$ cat src/rtl/ioctl_load_sequencer_pkg.sv
// rtl/ioctl_load_sequencer_pkg.sv - shared states and ioctl index constants for the load sequencer
package druaga_load_pkg;

  typedef enum logic [1:0] {
    RUN   = 2'd0,
    LOAD  = 2'd1,
    DRAIN = 2'd2,
    HOLD  = 2'd3
  } load_state_t;

  localparam logic [7:0] IDX_ROM   = 8'd0;
  localparam logic [7:0] IDX_TNO   = 8'd1;
  localparam logic [7:0] IDX_DSW   = 8'd254;
  localparam int         DSW_BYTES = 8;

endpackage

$ cat src/rtl/ioctl_load_sequencer_fifo.sv
// rtl/ioctl_load_sequencer_fifo.sv - registered synchronous FIFO for ROM address/data pairs
module load_fifo #(
  parameter int WIDTH = 33,
  parameter int DEPTH = 4
) (
  input  logic             clk_i,
  input  logic             rst_ni,
  input  logic             push_i,
  input  logic [WIDTH-1:0] wdata_i,
  input  logic             pop_i,
  output logic [WIDTH-1:0] rdata_o,
  output logic             full_o,
  output logic             empty_o
);

  localparam int AW = (DEPTH > 1) ? $clog2(DEPTH) : 1;

  logic [WIDTH-1:0] mem_q [DEPTH];
  logic [AW:0]      wr_ptr_q;
  logic [AW:0]      rd_ptr_q;
  logic             pop_ok;
  logic             push_ok;

  // Extra wrap bit distinguishes full from empty when the slot indices match.
  assign empty_o = (wr_ptr_q == rd_ptr_q);
  assign full_o  = (wr_ptr_q[AW-1:0] == rd_ptr_q[AW-1:0]) && (wr_ptr_q[AW] != rd_ptr_q[AW]);
  assign rdata_o = mem_q[rd_ptr_q[AW-1:0]];

  // A push into a full FIFO is only legal when the head leaves in the same cycle.
  assign pop_ok  = pop_i && !empty_o;
  assign push_ok = push_i && (!full_o || pop_ok);

  // Pointer advance on accepted push/pop.
  always_ff @(posedge clk_i or negedge rst_ni) begin
    if (!rst_ni) begin
      wr_ptr_q <= '0;
      rd_ptr_q <= '0;
    end else begin
      if (push_ok) wr_ptr_q <= wr_ptr_q + 1'b1;
      if (pop_ok)  rd_ptr_q <= rd_ptr_q + 1'b1;
    end
  end

  // Storage; never read while empty, so it carries no reset.
  always_ff @(posedge clk_i) begin
    if (push_ok) mem_q[wr_ptr_q[AW-1:0]] <= wdata_i;
  end

endmodule

$ cat src/rtl/ioctl_load_sequencer.sv
// rtl/ioctl_load_sequencer.sv - routes ioctl download bytes and owns core reset; ROM_CHECKSUM_EN adds rom_sum
module ioctl_load_sequencer
  import druaga_load_pkg::*;
#(
  parameter int FIFO_DEPTH  = 4,
  parameter int HOLD_CYCLES = 16,
  parameter int ADDR_W      = 25
) (
  input  logic              clk_sys,
  input  logic              reset_n,
  input  logic              ext_reset,
  input  logic              dl_active,
  input  logic              dl_wr,
  input  logic [7:0]        dl_index,
  input  logic [ADDR_W-1:0] dl_addr,
  input  logic [7:0]        dl_data,
  output logic              rom_wr,
  output logic [ADDR_W-1:0] rom_addr,
  output logic [7:0]        rom_data,
  input  logic              rom_ready,
  output logic [3:0]        tno,
  output logic [23:0]       dsw,
  output logic              core_reset,
  output logic              overflow,
  output logic              busy,
  output logic [7:0]        rom_sum
);

  localparam int               CNT_W     = (HOLD_CYCLES > 1) ? $clog2(HOLD_CYCLES) : 1;
  localparam logic [CNT_W-1:0] HOLD_INIT = CNT_W'(HOLD_CYCLES - 1);
  localparam int               FW        = ADDR_W + 8;

  load_state_t      state_q;
  logic [CNT_W-1:0] hold_cnt_q;
  logic             core_reset_q;
  logic [3:0]       tno_q;
  logic [7:0]       sw_q [3];
  logic             overflow_q;
  logic [FW-1:0]    rom_hold_q;

  logic [FW-1:0]    fifo_rdata;
  logic             fifo_full;
  logic             fifo_empty;
  logic             fifo_pop;
  logic             fifo_push;
  logic             rom_req;
  logic             rom_drop;
  logic             enter_load;

  assign rom_req    = dl_wr && (dl_index == IDX_ROM);
  assign fifo_pop   = !fifo_empty && rom_ready;
  assign fifo_push  = rom_req && (!fifo_full || fifo_pop);
  assign rom_drop   = rom_req && fifo_full && !fifo_pop;
  assign enter_load = dl_active && (state_q != LOAD);

  load_fifo #(
    .WIDTH (FW),
    .DEPTH (FIFO_DEPTH)
  ) u_fifo (
    .clk_i   (clk_sys),
    .rst_ni  (reset_n),
    .push_i  (fifo_push),
    .wdata_i ({dl_addr, dl_data}),
    .pop_i   (fifo_pop),
    .rdata_o (fifo_rdata),
    .full_o  (fifo_full),
    .empty_o (fifo_empty)
  );

  // ROM port shows the FIFO head; when idle it keeps the last transferred pair.
  assign rom_wr                = !fifo_empty;
  assign {rom_addr, rom_data}  = fifo_empty ? rom_hold_q : fifo_rdata;

  // Remember the most recent accepted transfer so the idle port does not wander.
  always_ff @(posedge clk_sys or negedge reset_n) begin
    if (!reset_n)      rom_hold_q <= '0;
    else if (fifo_pop) rom_hold_q <= fifo_rdata;
  end

  // Load sequencing: core_reset lags the state by one cycle; ext_reset only matters in RUN.
  always_ff @(posedge clk_sys or negedge reset_n) begin
    if (!reset_n) begin
      state_q      <= HOLD;
      hold_cnt_q   <= HOLD_INIT;
      core_reset_q <= 1'b1;
    end else begin
      core_reset_q <= (state_q == RUN) ? ext_reset : 1'b1;
      case (state_q)
        RUN:   if (dl_active) state_q <= LOAD;
        LOAD:  if (!dl_active) state_q <= DRAIN;
        DRAIN: begin
          if (dl_active) begin
            state_q <= LOAD;
          end else if (fifo_empty) begin
            hold_cnt_q <= HOLD_INIT;
            state_q    <= HOLD;
          end
        end
        HOLD: begin
          if (dl_active)              state_q    <= LOAD;
          else if (hold_cnt_q == '0)  state_q    <= RUN;
          else                        hold_cnt_q <= hold_cnt_q - 1'b1;
        end
        default: state_q <= HOLD;
      endcase
    end
  end

  // Config bytes and the sticky drop flag; a drop in the LOAD-entry cycle still sets it.
  always_ff @(posedge clk_sys or negedge reset_n) begin
    if (!reset_n) begin
      tno_q      <= '0;
      sw_q       <= '{default: '0};
      overflow_q <= 1'b0;
    end else begin
      if (dl_wr && dl_index == IDX_TNO) tno_q <= dl_data[3:0];
      if (dl_wr && dl_index == IDX_DSW && dl_addr < ADDR_W'(DSW_BYTES)) begin
        for (int i = 0; i < 3; i++) begin
          if (dl_addr[2:0] == 3'(i)) sw_q[i] <= dl_data;
        end
      end
      if (rom_drop)        overflow_q <= 1'b1;
      else if (enter_load) overflow_q <= 1'b0;
    end
  end

`ifdef ROM_CHECKSUM_EN
  logic [7:0] rom_sum_q;

  // Running 8-bit sum of accepted ROM bytes, restarted at each new download.
  always_ff @(posedge clk_sys or negedge reset_n) begin
    if (!reset_n)        rom_sum_q <= '0;
    else if (enter_load) rom_sum_q <= '0;
    else if (fifo_pop)   rom_sum_q <= rom_sum_q + fifo_rdata[7:0];
  end

  assign rom_sum = rom_sum_q;
`else
  assign rom_sum = 8'h00;
`endif

  assign tno        = tno_q;
  assign dsw        = {sw_q[2], sw_q[1], sw_q[0]};
  assign core_reset = core_reset_q;
  assign overflow   = overflow_q;
  assign busy       = (state_q != RUN);

endmodule

$ cat config.mk
export PLATFORM = asap7
export DESIGN_NAME = ioctl_load_sequencer
export DESIGN_NICKNAME = d
export VERILOG_FILES = /design/src/rtl/ioctl_load_sequencer_pkg.sv /design/src/rtl/ioctl_load_sequencer_fifo.sv /design/src/rtl/ioctl_load_sequencer.sv
export SDC_FILE = /design/constraint.sdc
export NUM_CORES = 1
export LEC_CHECK = 0
export BUFFER_PORTS_ARGS = -buffer_cell BUFx2_ASAP7_75t_R
export CORE_UTILIZATION = 41
export CORNER = WC
export DETAILED_ROUTE_END_ITERATION = 6
export PLACE_DENSITY = 0.59
export SYNTH_ARGS = -nofsm -noshare
export SYNTH_HDL_FRONTEND = slang
export SYNTH_SLANG_ARGS = --single-unit
$ cat constraint.sdc
# times in ps, capacitances in fF
create_clock -name clk_sys -period 790 [get_ports clk_sys]
set_input_delay 118.5 -clock clk_sys [delete_from_list [all_inputs] [get_ports clk_sys]]
set_output_delay 118.5 -clock clk_sys [all_outputs]
set_load 2 [all_outputs]
# Word-level counts from Yosys, hierarchy flattened
# Memory sizes are Yosys's and may differ from the RTL's.
# Index checks and enable logic that the tools add are counted.
# op_classes
add_sub_neg,3
magnitude_cmp,1
n_eq_ne,19
mux,18
n_reduce_logical,29
# op_table
op,count
2-to-1 mux 33 bit,1
less-than comparator 25 x 4 -> 1 bit (second input constant),1
2-to-1 mux 4 bit,4
logical AND 1 bit,12
2-to-1 mux 2 bit,6
inequality test 2 bit (second input constant),6
== test 8 x 1 -> 1 bit (second input constant),1
== test 8 bit (second input constant),1
zero test 8 bit,1
case mux 2 bit (4 select lines),1
case mux 4 bit (2 select lines),1
adder 3 x 1 -> 3 bit (second input constant),2
inequality test 3 bit (second input constant),2
AND reduction 2 bit,3
nonzero test 2 bit,3
2-to-1 mux 1 bit,5
AND reduction 5 bit,1
== test 2 bit (second input constant),2
zero test 4 bit,1
AND reduction 4 bit,1
subtractor 4 x 1 -> 4 bit (second input constant),1
== test 3 x 1 -> 1 bit (second input constant),1
== test 3 x 2 -> 1 bit (second input constant),1
== test 3 bit,1
8 further kinds,11
# totals
register_bits,75
mem_bits_rw,132
in_bits,47
word_cells,82
n_memories,1
# memory_table
name,words,width,rd,rd_clocked_by_memory_dff,wr,line,rtl
u_fifo.mem_q,4,33,1,0,1,ioctl_load_sequencer_fifo.sv:18,logic [WIDTH-1:0] mem_q [DEPTH];

# Logic depth before layout (Yosys ltp)
# Gate-level depths: netlist of the first run.
# logic_depth
depth_word,8
mapped_depth,8

# Cells and area by module
# A second synthesis of the first run with hierarchy kept.
# unflattened
cells_unflattened,1214
hier_area_um2,149.649
# modules_own_cells
module,n_inst,cells_per_inst,area_each_um2
load_fifo,1,798,94.668
ioctl_load_sequencer,1,416,54.981

# Worst setup path after synthesis of the first run
# No wires, ideal clock.
# synth_timing
kind,input -> register
from,input dl_index[7]
to,memory u_fifo.mem_q[2][15]
arrival_ps,475.7
t_required_ps,761.7
path_slack_ps,285.9
stages,7
n_path_buf,2
cell_sequence,OR4x1 > OR5x1 > OR4x1 > BUFx6f > BUFx6f > NAND2x1 > OA21x2
# synth_via
elab_chain_len,6
# synth_lines
element,line,rtl
"start, declared",ioctl_load_sequencer.sv:14,"input logic [7:0] dl_index,"
zero test 8 bit,ioctl_load_sequencer.sv:50,assign rom_req = dl_wr && (dl_index == IDX_ROM);
logical AND 1 bit,ioctl_load_sequencer.sv:50,
logical AND 1 bit,ioctl_load_sequencer.sv:52,assign fifo_push = rom_req && (!fifo_full || fifo_pop);
logical AND 1 bit,ioctl_load_sequencer_fifo.sv:31,assign push_ok = push_i && (!full_o || pop_ok);
2-to-1 mux 1 bit,ioctl_load_sequencer_fifo.sv:46,if (push_ok) mem_q[wr_ptr_q[AW-1:0]] <= wdata_i;
2-to-1 mux 1 bit (implied by the code),ioctl_load_sequencer_fifo.sv:46,
"end, declared",ioctl_load_sequencer_fifo.sv:18,
# Every way passes these cells.

# Worst setup path in the final report of the first run
# layout_timing
from,register u_fifo.rd_ptr_q[1]
to,output rom_addr[21]
# layout_via
elab_chain_len,2
elab_cells_between_ends,3
cone_classes,eq/ne (1); mux (1); memory (1)
# layout_lines
element,line,rtl
"start, declared",ioctl_load_sequencer_fifo.sv:20,logic [AW:0] rd_ptr_q;
"start signal, assigned",ioctl_load_sequencer_fifo.sv:40,if (pop_ok) rd_ptr_q <= rd_ptr_q + 1'b1;
memory (4 x 33 bit) or == test 3 bit (tied branches),-,
2-to-1 mux 33 bit (*),ioctl_load_sequencer.sv:72,"assign {rom_addr, rom_data} = fifo_empty ? rom_hold_q : fifo_rdata;"
"end, declared",ioctl_load_sequencer.sv:18,"output logic [ADDR_W-1:0] rom_addr,"
# Mark *: on every way between the ends. The rest lies on a longest branch, timed or not.

==> impl_metrics.ini, run 1 <==
[outcome]
outcome = completed

[die]
start_util = 0.4150
die_y_microns = 20.80
dieWidth_microns = 20.80
core_sq_um = 349.1
ios = 120
dieArea_sq_um = 432.6
rows = 69

[synth]
synth_top_area_frac = 0.2657
synth_area_leaders = DFFHQNx1 (27%), DFFASRHQNx1 (20%), NAND2x1 (16%)
ys_ff_latch = 207
synth_cell_type_count = 28
yosys_warnings = 1
netlist_area_sq_um = 144.9
syn_area_per_cell_sq_um = 0.1329
synth_seq_area_share = 0.4619
synth_top_area_cell = DFFHQNx1
synth-main-ff-cell = DFFHQNx1
async_reset_ff_frac = 0.3623
synth.most_common_cell = NAND2x1
synthCells = 1090
synth_common_cells = NAND2x1 (266), OA21x2 (228), DFFHQNx1 (132)

[setup_path]
r2r_start = u_fifo.rd_ptr_q[0]
slowest_delay_ps = 122
path_cells = BUFx5 > NOR2x1 > AO21x1 > AO21x1 > OA21x2 > BUFx2
critPathBufInv = 2
crit_type = flip-flop to primary output
path_delay_family = buffers and inverters
crit_start = u_fifo.rd_ptr_q[1]
arrival_ps = 616
startpoint_type = flip-flop
crit_top_cell = AO21x1
crit_slowest_cell = BUFx5
worst_ep_required_time_ps = 672
end_kind = primary output
crit_fanout = 69

[routing]
wl_microns = 2966
drc = 0
routedWlPerCell_microns = 2.104
drtIter0Drc = 179
ant_nets = 0
routed_via_density = 6.894
firstDrtPassIters = 3
num_vias = 9720

[timing]
rsz0062_at_grt = false
skew_ps = 11.17
hold_viol = 0
fin_crit_sh = 0.9297
fmax_mhz = 1362
relSlewSlack = 0.2371
drv_slew = 0
tightest_slew_ps = 244.1
fin_tns_setup_ps = 0
fin_crit_ps = 734.4
setup_viol = 0

[clocking]
clk_pin_slew_worst_paths_ps = 23
clk_latency_ps = 140
cts-root-buf = BUFx4
cts_max_level = 1
cts_tree = done
cts_sinks = 207
clk_path_buf_depth = 3
cts_buffers = 26
ctsResizeCount = 0

[global_routing]
grt_max_degree = 70
grt_pass1_wl_microns = 4575
grt_overflow = 0
grt_pass1_vias = 8407
grt_use_total = 0.08154

[cells_and_area]
area_growth_pct = 12.14
drive_gt1_frac = 0.3624
antennaDiodeCount = 0
nFillCells = 1848
fin_nets = 1300
multi_input_area_sq_um = 66.35
ff_latch_area_sq_um = 66.92
stdcell_count = 1410

[hold_path]
min_from = ext_reset
hold_class = input port to flip-flop

[power_and_ir_drop]
ir_drop_mv = 2.466
powerDensity_mw_per_mm2 = 5112
leakagePower_nw = 1892

[job]
maxCapViolations = 0

[place]
hpwlAfterDp_microns = 2036
io_buffers = 111
dp_cells = 1360
routabilityCongestion = 0.5562
-- metal layers --
metal,up-vias,wire [microns],GRT usage
M2,5367,1432,0.2295
M5,0,86,0.01759
M1,3786,-,-
M7,-,0,0
M6,0,0,0
M4,94,233,0.01940
M3,473,1213,0.1361
-- cells in the final DEF (no fill, tap or decap), types with 6 or more instances in the layout --
master       netlist  layout
OR2x2              6       6
TIEHIx1            1      75
OA21x2           228     228
AO21x1            69      69
BUFx4              0       7
OR4x1             11      11
BUFx2             59     133
OA211x2           33      33
BUFx3             12       6
OR5x1             12      12
NOR2x1            34      34
INVx1            111     111
DFFASRHQNx1       75      75
TIELOx1            1       8
DFFHQNx1         132     132
BUFx8              0      27
NAND2x1          266     266
-- worst reg2reg max path, delay by kind of cell, from the launching register on --
family                 cells  stage delay [ps]
buffers and inverters      3              175
AO/OA/AOI/OAI              1               34
AND/OR/NAND/NOR            3              201
XOR/XNOR                   1               65
flip-flops                 1               91
-- where the power goes --
group / total [mW] / leakage (nW) / switching (mW) / internal, mW
clock network: 0.199 / 115 / 0.0830 / 0.116
registers: 0.295 / 658 / 0.0206 / 0.274
logic: 0.336 / 1120 / 0.169 / 0.166
-- flip-flops by register name, indices dropped and copies added, names as in the netlist --
name	count
overflow	1
u_fifo.rd_ptr_q	3
core_reset	1
tno	4
hold_cnt_q	4
u_fifo.wr_ptr_q	3
dsw	24
u_fifo.mem_q	132
state_q	2
rom_hold_q	33
-- what timing repair did --
action	CTS	global route
endpoints found under the setup margin	11	0
endpoints found under the hold margin	14	0
hold buffers	1	0
setup buffers	2	0
-- logic make-up after synthesis --
| kind of cell | Yosys count | synth area share |
|---|---|---|
| xor gates and xnor gates | 10 | 0.01107 |
| buffers and inverters | 191 | 0.07950 |
| AOI/OAI and AO/OA | 337 | 0.2353 |
| DFF | 207 | 0.4619 |
| and+or+nand+nor | 343 | 0.2116 |
| other | 2 | 0.0006038 |
-- area by class of cell --
class                      instances  share of cell area
inverter                         111             0.02988
clock buffer                      47             0.03985
timing repair buffer             134             0.06282
tap                              138             0.02477
sequential                       207              0.4119
tie                               83             0.02235
multi-input combinational        690              0.4084
-- worst paths after layout --
| check | endpoint | slack [ps] | depth (start not counted) |
|---|---|---|---|
| max reg2reg | u_fifo.mem_q[2][11] | 204 | 8 |
| min | core_reset | 14 | 2 |
| min reg2reg | hold_cnt_q[3] | 82 | 1 |
| max | rom_addr[21] | 56 | 6 |
| min in group asynchronous | rom_hold_q[29] | 25 | 2 |
| max in group asynchronous | tno[0] | 560 | 3 |
-- through the flow --
| stage | worst slack [ps] | cell area [sq um] | hold WS, ps | utilization | power, mW |
|---|---|---|---|---|---|
| finish | 55.55 | 162.5 | 13.89 | 0.4654 | 0.8304 |
| detailed placement | 149.1 | 155.8 | 82.16 | 0.4462 | 0.6380 |
| floorplan | 285.9 | 148.4 | 75.66 | - | 0.5647 |
| global placement | 152.2 | 155.8 | 81.57 | 0.4462 | 0.6373 |
| global route | 29.41 | 162.5 | 2.502 | 0.4654 | 0.8620 |
| CTS | 58.84 | 162.5 | 7.294 | 0.4654 | 0.8363 |
Note: power is estimated with default switching activity, not from simulation.
==> run 2: changes to the inputs <==
ABC_AREA = 1   (was not set)
SLEW_MARGIN = 20   (was not set)
==> impl_metrics.ini, run 2 <==
[cells_and_area]
antennaDiodeCount = 0
postLayoutCoreUtil = 0.4582
layout_common_cells = OAI21x1 (288), INVx1 (213), AO21x1 (148)
area_growth_pct = 10.76
nFillCells = 2066
fin_area_sq_um = 178.5
drive_gt1_frac = 0.1705
largest_reg_flops = 132
fin_nets = 1434
layout_commonest_cell = OAI21x1

[setup_path]
r2r_cells = 7
end_kind = primary output
path_cells = BUFx10 > NOR2x1 > BUFx2 > AO22x1 > AO21x1 > AO21x1 > BUFx2
rr_endpoint = u_fifo.mem_q[1][18]
arrival_ps = 619
startpoint_type = flip-flop
worst_ep_required_time_ps = 672
worst-r2r-setup-slack_ps = 166
crit_type = flip-flop to primary output
slowest_delay_ps = 101
cp.depth = 7
r2r_start = u_fifo.wr_ptr_q[0]
crit_fanout = 70
critPathBufInv = 3
path_delay_family = buffers and inverters
crit_slowest_cell = DFFASRHQNx1

[die]
rows = 73
dieArea_sq_um = 476.4
core_sq_um = 389.5
start_util = 0.4137
ios = 120
dieWidth_microns = 21.83
die_y_microns = 21.83

[job]
maxCapViolations = 0

[hold_path]
min_from = dl_addr[10]
hold_class = input port to flip-flop
min_path_cells = 3
whs_endpoint = u_fifo.mem_q[2][18]

[global_routing]
grt_use_total = 0.08371
grt_pass1_vias = 9725
grt_max_degree = 71
grt_overflow = 0
grt_pass1_wl_microns = 5188

[power_and_ir_drop]
p_total_mw = 0.5995
powerDensity_mw_per_mm2 = 3358
ir_drop_mv = 1.526
leakagePower_nw = 2175

[outcome]
outcome = completed

[place]
routabilityCongestion = 0.5309
hpwlAfterDp_microns = 2264
place_ws_ps = 152.5
place_area_sq_um = 171.0
io_buffers = 111

[timing]
tightest_slew_ps = 237.3
fin_crit_sh = 0.9339
finalWorstSetupSlack_ps = 52.18
fmax_mhz = 1355
skew_ps = 11.97
fin_crit_ps = 737.8
hold_viol = 0
drv_slew = 0
rsz0062_at_grt = false
setup_viol = 0
relSlewSlack = 0.2586
fin_tns_setup_ps = 0

[clocking]
clk_latency_ps = 146
cts_max_level = 1
cts_tree = done
cts-root-buf = BUFx4
clk_path_buf_depth = 3
clk_pin_slew_worst_paths_ps = 23
cts_setup_buffers = 0
cts_buffers = 28
cts_sinks = 207

[routing]
routedWlPerCell_microns = 2.136
wl_m2_microns = 1410
ant_nets = 0
drtIter0Drc = 148
wl_m4_microns = 257
routed_via_density = 6.880
drc = 0
wl_m3_microns = 1565
wl_microns = 3319
highest_layer = M5
firstDrtPassIters = 3
num_vias = 10691

[synth]
synth-main-ff-cell = DFFHQNx1
synth_top_area_cell = DFFHQNx1
syn_area_per_cell_sq_um = 0.1314
ys_ff_latch = 207
synthCells = 1227
netlist_area_sq_um = 161.2
synth.most_common_cell = OAI21x1
synth_top_area_frac = 0.2388
synth_area_leaders = DFFHQNx1 (24%), OAI21x1 (21%), DFFASRHQNx1 (18%)
synth_common_cells = OAI21x1 (288), INVx1 (213), AO21x1 (148)
yosys_warnings = 1
synth_seq_area_share = 0.4152
synth_cell_type_count = 34
async_reset_ff_frac = 0.3623
## run 2: cell count changes after synthesis, moves of 79 or more
| cell | delta |
|---|---|
| AO21x1 | +79 |
| INVx1 | +102 |
| NAND2x1 | -230 |
| NOR2x1 | +95 |
| OA21x2 | -226 |
| OAI21x1 | +286 |
## run 2: worst max-delay path by stage
stage | from | end | slack [ps]
2_1_floorplan | u_fifo.rd_ptr_q[1] | rom_addr[0] | 312
3_3_place_gp | dl_index[5] | u_fifo.mem_q[3][22] | 151
3_5_place_dp | dl_index[5] | u_fifo.mem_q[0][22] | 152
4_1_cts | u_fifo.rd_ptr_q[1] | rom_data[1] | 7
5_1_grt | u_fifo.rd_ptr_q[0] | rom_addr[5] | 15
6_report | u_fifo.rd_ptr_q[0] | rom_addr[5] | 52
## run 2: timing repair
| action | 4_1_cts | 5_1_grt |
|---|---|---|
| hold buffers | 0 | 1 |
| setup endpoints to repair | 0 | 33 |
| gates resized for setup | 0 | 5 |
| hold endpoints to repair | 0 | 2 |
## run 2: cell type report
cell class                 instances  area, sq um  area share
multi-input combinational        714        76.25      0.4272
sequential                       207        66.92      0.3749
clock buffer                      50        6.911     0.03872
timing repair buffer             137        10.92     0.06118
tie                               83        3.630     0.02034
inverter                         216        9.506     0.05325
clock inverter                     1       0.1021   0.0005718
tap                              146        4.257     0.02385
## run 2: logic make-up after synthesis
family,after synthesis,synth area share
other,2,0.0005428
AO/OA/AOI/OAI,472,0.3176
AND/OR/NAND/NOR,235,0.1480
flip-flops,207,0.4152
buffers and inverters,304,0.1115
XOR/XNOR,7,0.007147
## run 2: routing by layer
| layer | vias up | global-route usage |
|---|---|---|
| M5 | 0 | 0.01692 |
| M3 | 440 | 0.1643 |
| M2 | 5973 | 0.2051 |
| M6 | 0 | 0 |
| M1 | 4177 | - |
| M4 | 101 | 0.02252 |
| M7 | - | 0 |
## run 2: worst min-delay path, delay by kind of cell
family          cells  cell delay (ps)
buf+inv             2               45
compound gates      1               16
## run 2: per-stage QoR
| step | hold slack, ps | instances |
|---|---|---|
| 2_1_floorplan | 75.66 | 1308 |
| 4_1_cts | 6.074 | 1551 |
| 3_5_place_dp | 83.43 | 1500 |
| 6_report | 15.00 | 1554 |
| 5_1_grt | 3.137 | 1554 |
| 3_3_place_gp | 81.39 | 1496 |
## run 2: power by group
group,internal (mW),total [mW],switching (mW),leakage [nW]
logic,0.0388,0.143,0.103,1560
clock network,0.125,0.214,0.0891,125
registers,0.231,0.242,0.0103,491
total,0.395,0.599,0.202,2180
==> run 3: changes to the inputs <==
ABC_AREA = 0   (was 1)
CORE_ASPECT_RATIO = 1.2   (was not set)
==> impl_metrics.ini, run 3 (synthesis gave the netlist of run 1 again) <==
[power_and_ir_drop]
ir_drop_mv = 1.502
swShare = 0.3329
leakagePower_nw = 1893
pwr-share-seq = 0.362
powerDensity_mw_per_mm2 = 5010
internal_power_mw = 0.5413
clkPwrFrac = 0.230
pwr-share-comb = 0.408
p_switching_mw = 0.2711

[timing]
fin_crit_sh = 0.9574
drv_slew = 0
timing.hold.ws_ps = 13.72
fmax_mhz = 1322
skew_ps = 11.08
setup_viol = 0
relSlewSlack = 0.2484
hold_viol = 0
rsz0062_at_grt = false
fin_tns_setup_ps = 0
tightest_slew_ps = 240.5
fin_crit_ps = 756.3

[setup_path]
worst-r2r-setup-slack_ps = 203
worst_ep_required_time_ps = 672
crit_fanout = 46
crit_type = flip-flop to primary output
startpoint_type = flip-flop
r2r_start = u_fifo.rd_ptr_q[0]
end_kind = primary output
arrival_ps = 638
crit_start = u_fifo.rd_ptr_q[0]
r2r_cells = 9
rr_endpoint = u_fifo.mem_q[3][19]

[die]
die_y_microns = 22.59
rows = 75
dieArea_sq_um = 432.9
dieWidth_microns = 19.16
core_sq_um = 346.6
start_util = 0.4180
ios = 120

[routing]
wl_microns = 2878
drtIter0Drc = 145
firstDrtPassIters = 4
routedWlPerCell_microns = 2.028
drc = 0
routed_via_density = 6.741
wl_m4_microns = 214
ant_nets = 0
wl_m3_microns = 1235
num_vias = 9565
wl_m2_microns = 1315

[cells_and_area]
fin_nets = 1298
drive_gt1_frac = 0.3586
largest_reg_flops = 132
area_growth_pct = 12.17
layout_commonest_cell = NAND2x1
nFillCells = 1876
antennaDiodeCount = 0
layout_common_cells = NAND2x1 (266), OA21x2 (228), DFFHQNx1 (132)

[job]
maxCapViolations = 0

[place]
routabilityCongestion = 0.5319
io_buffers = 111
hpwlAfterDp_microns = 1931

[clocking]
cts_buffers = 26
cts_sinks = 207
cts_tree = done
clk_path_buf_depth = 3
clk_latency_ps = 143
cts-root-buf = BUFx4
cts_max_level = 1
clk_pin_slew_worst_paths_ps = 23

[outcome]
outcome = completed

[global_routing]
grt_pass1_vias = 8591
grt_pass1_wl_microns = 4470
grt_overflow = 0
grt_max_degree = 67
grt_use_total = 0.08000

[hold_path]
hold_class = input port to asynchronous set/reset pin
run 3: changes by cell type in the layout (fill, tap and decap cells not counted), moves of 6 or more:
cell / previous run / this run
OAI21x1: 288 / 2
NAND2x1: 36 / 266
OA21x2: 2 / 228
INVx1: 213 / 114
NOR2x1: 129 / 34
AO21x1: 148 / 69
AO22x1: 33 / 0
OA211x2: 0 / 33
NAND3x1: 20 / 0
NAND2x2: 17 / 0
OR5x1: 0 / 12
OR4x1: 3 / 11
OR4x2: 6 / 0
run 3: critical path: stages (launching register included):
cell,delay (ps)
DFFASRHQNx1,93
BUFx4,89
XOR2x2,71
NOR3x1,27
BUFx4,89
NAND2x1,35
OA21x2,38
BUFx2,33
run 3: area by class of cell:
type,instances,area [sq um],area share
Sequential cell,207,66.92,0.4118
Tie cell,83,3.630,0.02234
Tap cell,150,4.374,0.02692
Timing Repair Buffer,132,10.44,0.06424
Multi-Input combinational cell,690,66.35,0.4083
Clock inverter,5,0.3062,0.001884
Clock buffer,41,5.628,0.03463
Inverter,111,4.855,0.02988
run 3: power groups by stage:
stage                     clock network [mW]  logic [mW]  registers, mW
after detailed placement                   0       0.335          0.301
after floorplan                            0       0.266          0.299
final                                  0.187       0.332          0.294
after CTS                              0.192       0.336          0.295
after global routing                   0.200       0.351          0.296
after global placement                     0       0.334          0.301
run 3: worst max path at each step:
stage | endpoint | cells past startpoint
2_1_floorplan | u_fifo.mem_q[2][15] | 7
3_3_place_gp | rom_addr[10] | 6
3_5_place_dp | rom_addr[10] | 6
4_1_cts | rom_addr[10] | 6
5_1_grt | rom_addr[12] | 7
6_report | rom_addr[10] | 7
run 3: repair_timing:
item | 4_1_cts | 5_1_grt
setup endpoints to repair | 0 | 21
endpoints found under the hold margin | 0 | 1
setup buffers | 0 | 0
gates resized for setup | 0 | 2
hold buffers | 0 | 1
run 3: layer usage:
| metal | part of all wire | global-route usage | up-vias |
|---|---|---|---|
| M5 | 0.039 | 0.02519 | 0 |
| M1 | - | - | 3781 |
| M6 | 0 | 0 | 0 |
| M4 | 0.074 | 0.02078 | 98 |
| M7 | 0 | 0 | - |
| M2 | 0.46 | 0.2029 | 5310 |
| M3 | 0.43 | 0.1455 | 376 |
run 3: metrics by stage:
| stage | instance area (sq um) | instances | setup WS (ps) | power (mW) | utilization |
|---|---|---|---|---|---|
| CTS | 161.6 | 1414 | 12.61 | 0.8224 | 0.4663 |
| global route | 162.5 | 1419 | 0.2608 | 0.8474 | 0.4688 |
| global placement | 155.7 | 1368 | 173.8 | 0.6354 | 0.4492 |
| finish | 162.5 | 1419 | 33.65 | 0.8142 | 0.4688 |
| floorplan | 148.4 | 1171 | 285.9 | 0.5647 | - |
| detailed placement | 155.7 | 1368 | 170.4 | 0.6367 | 0.4492 |
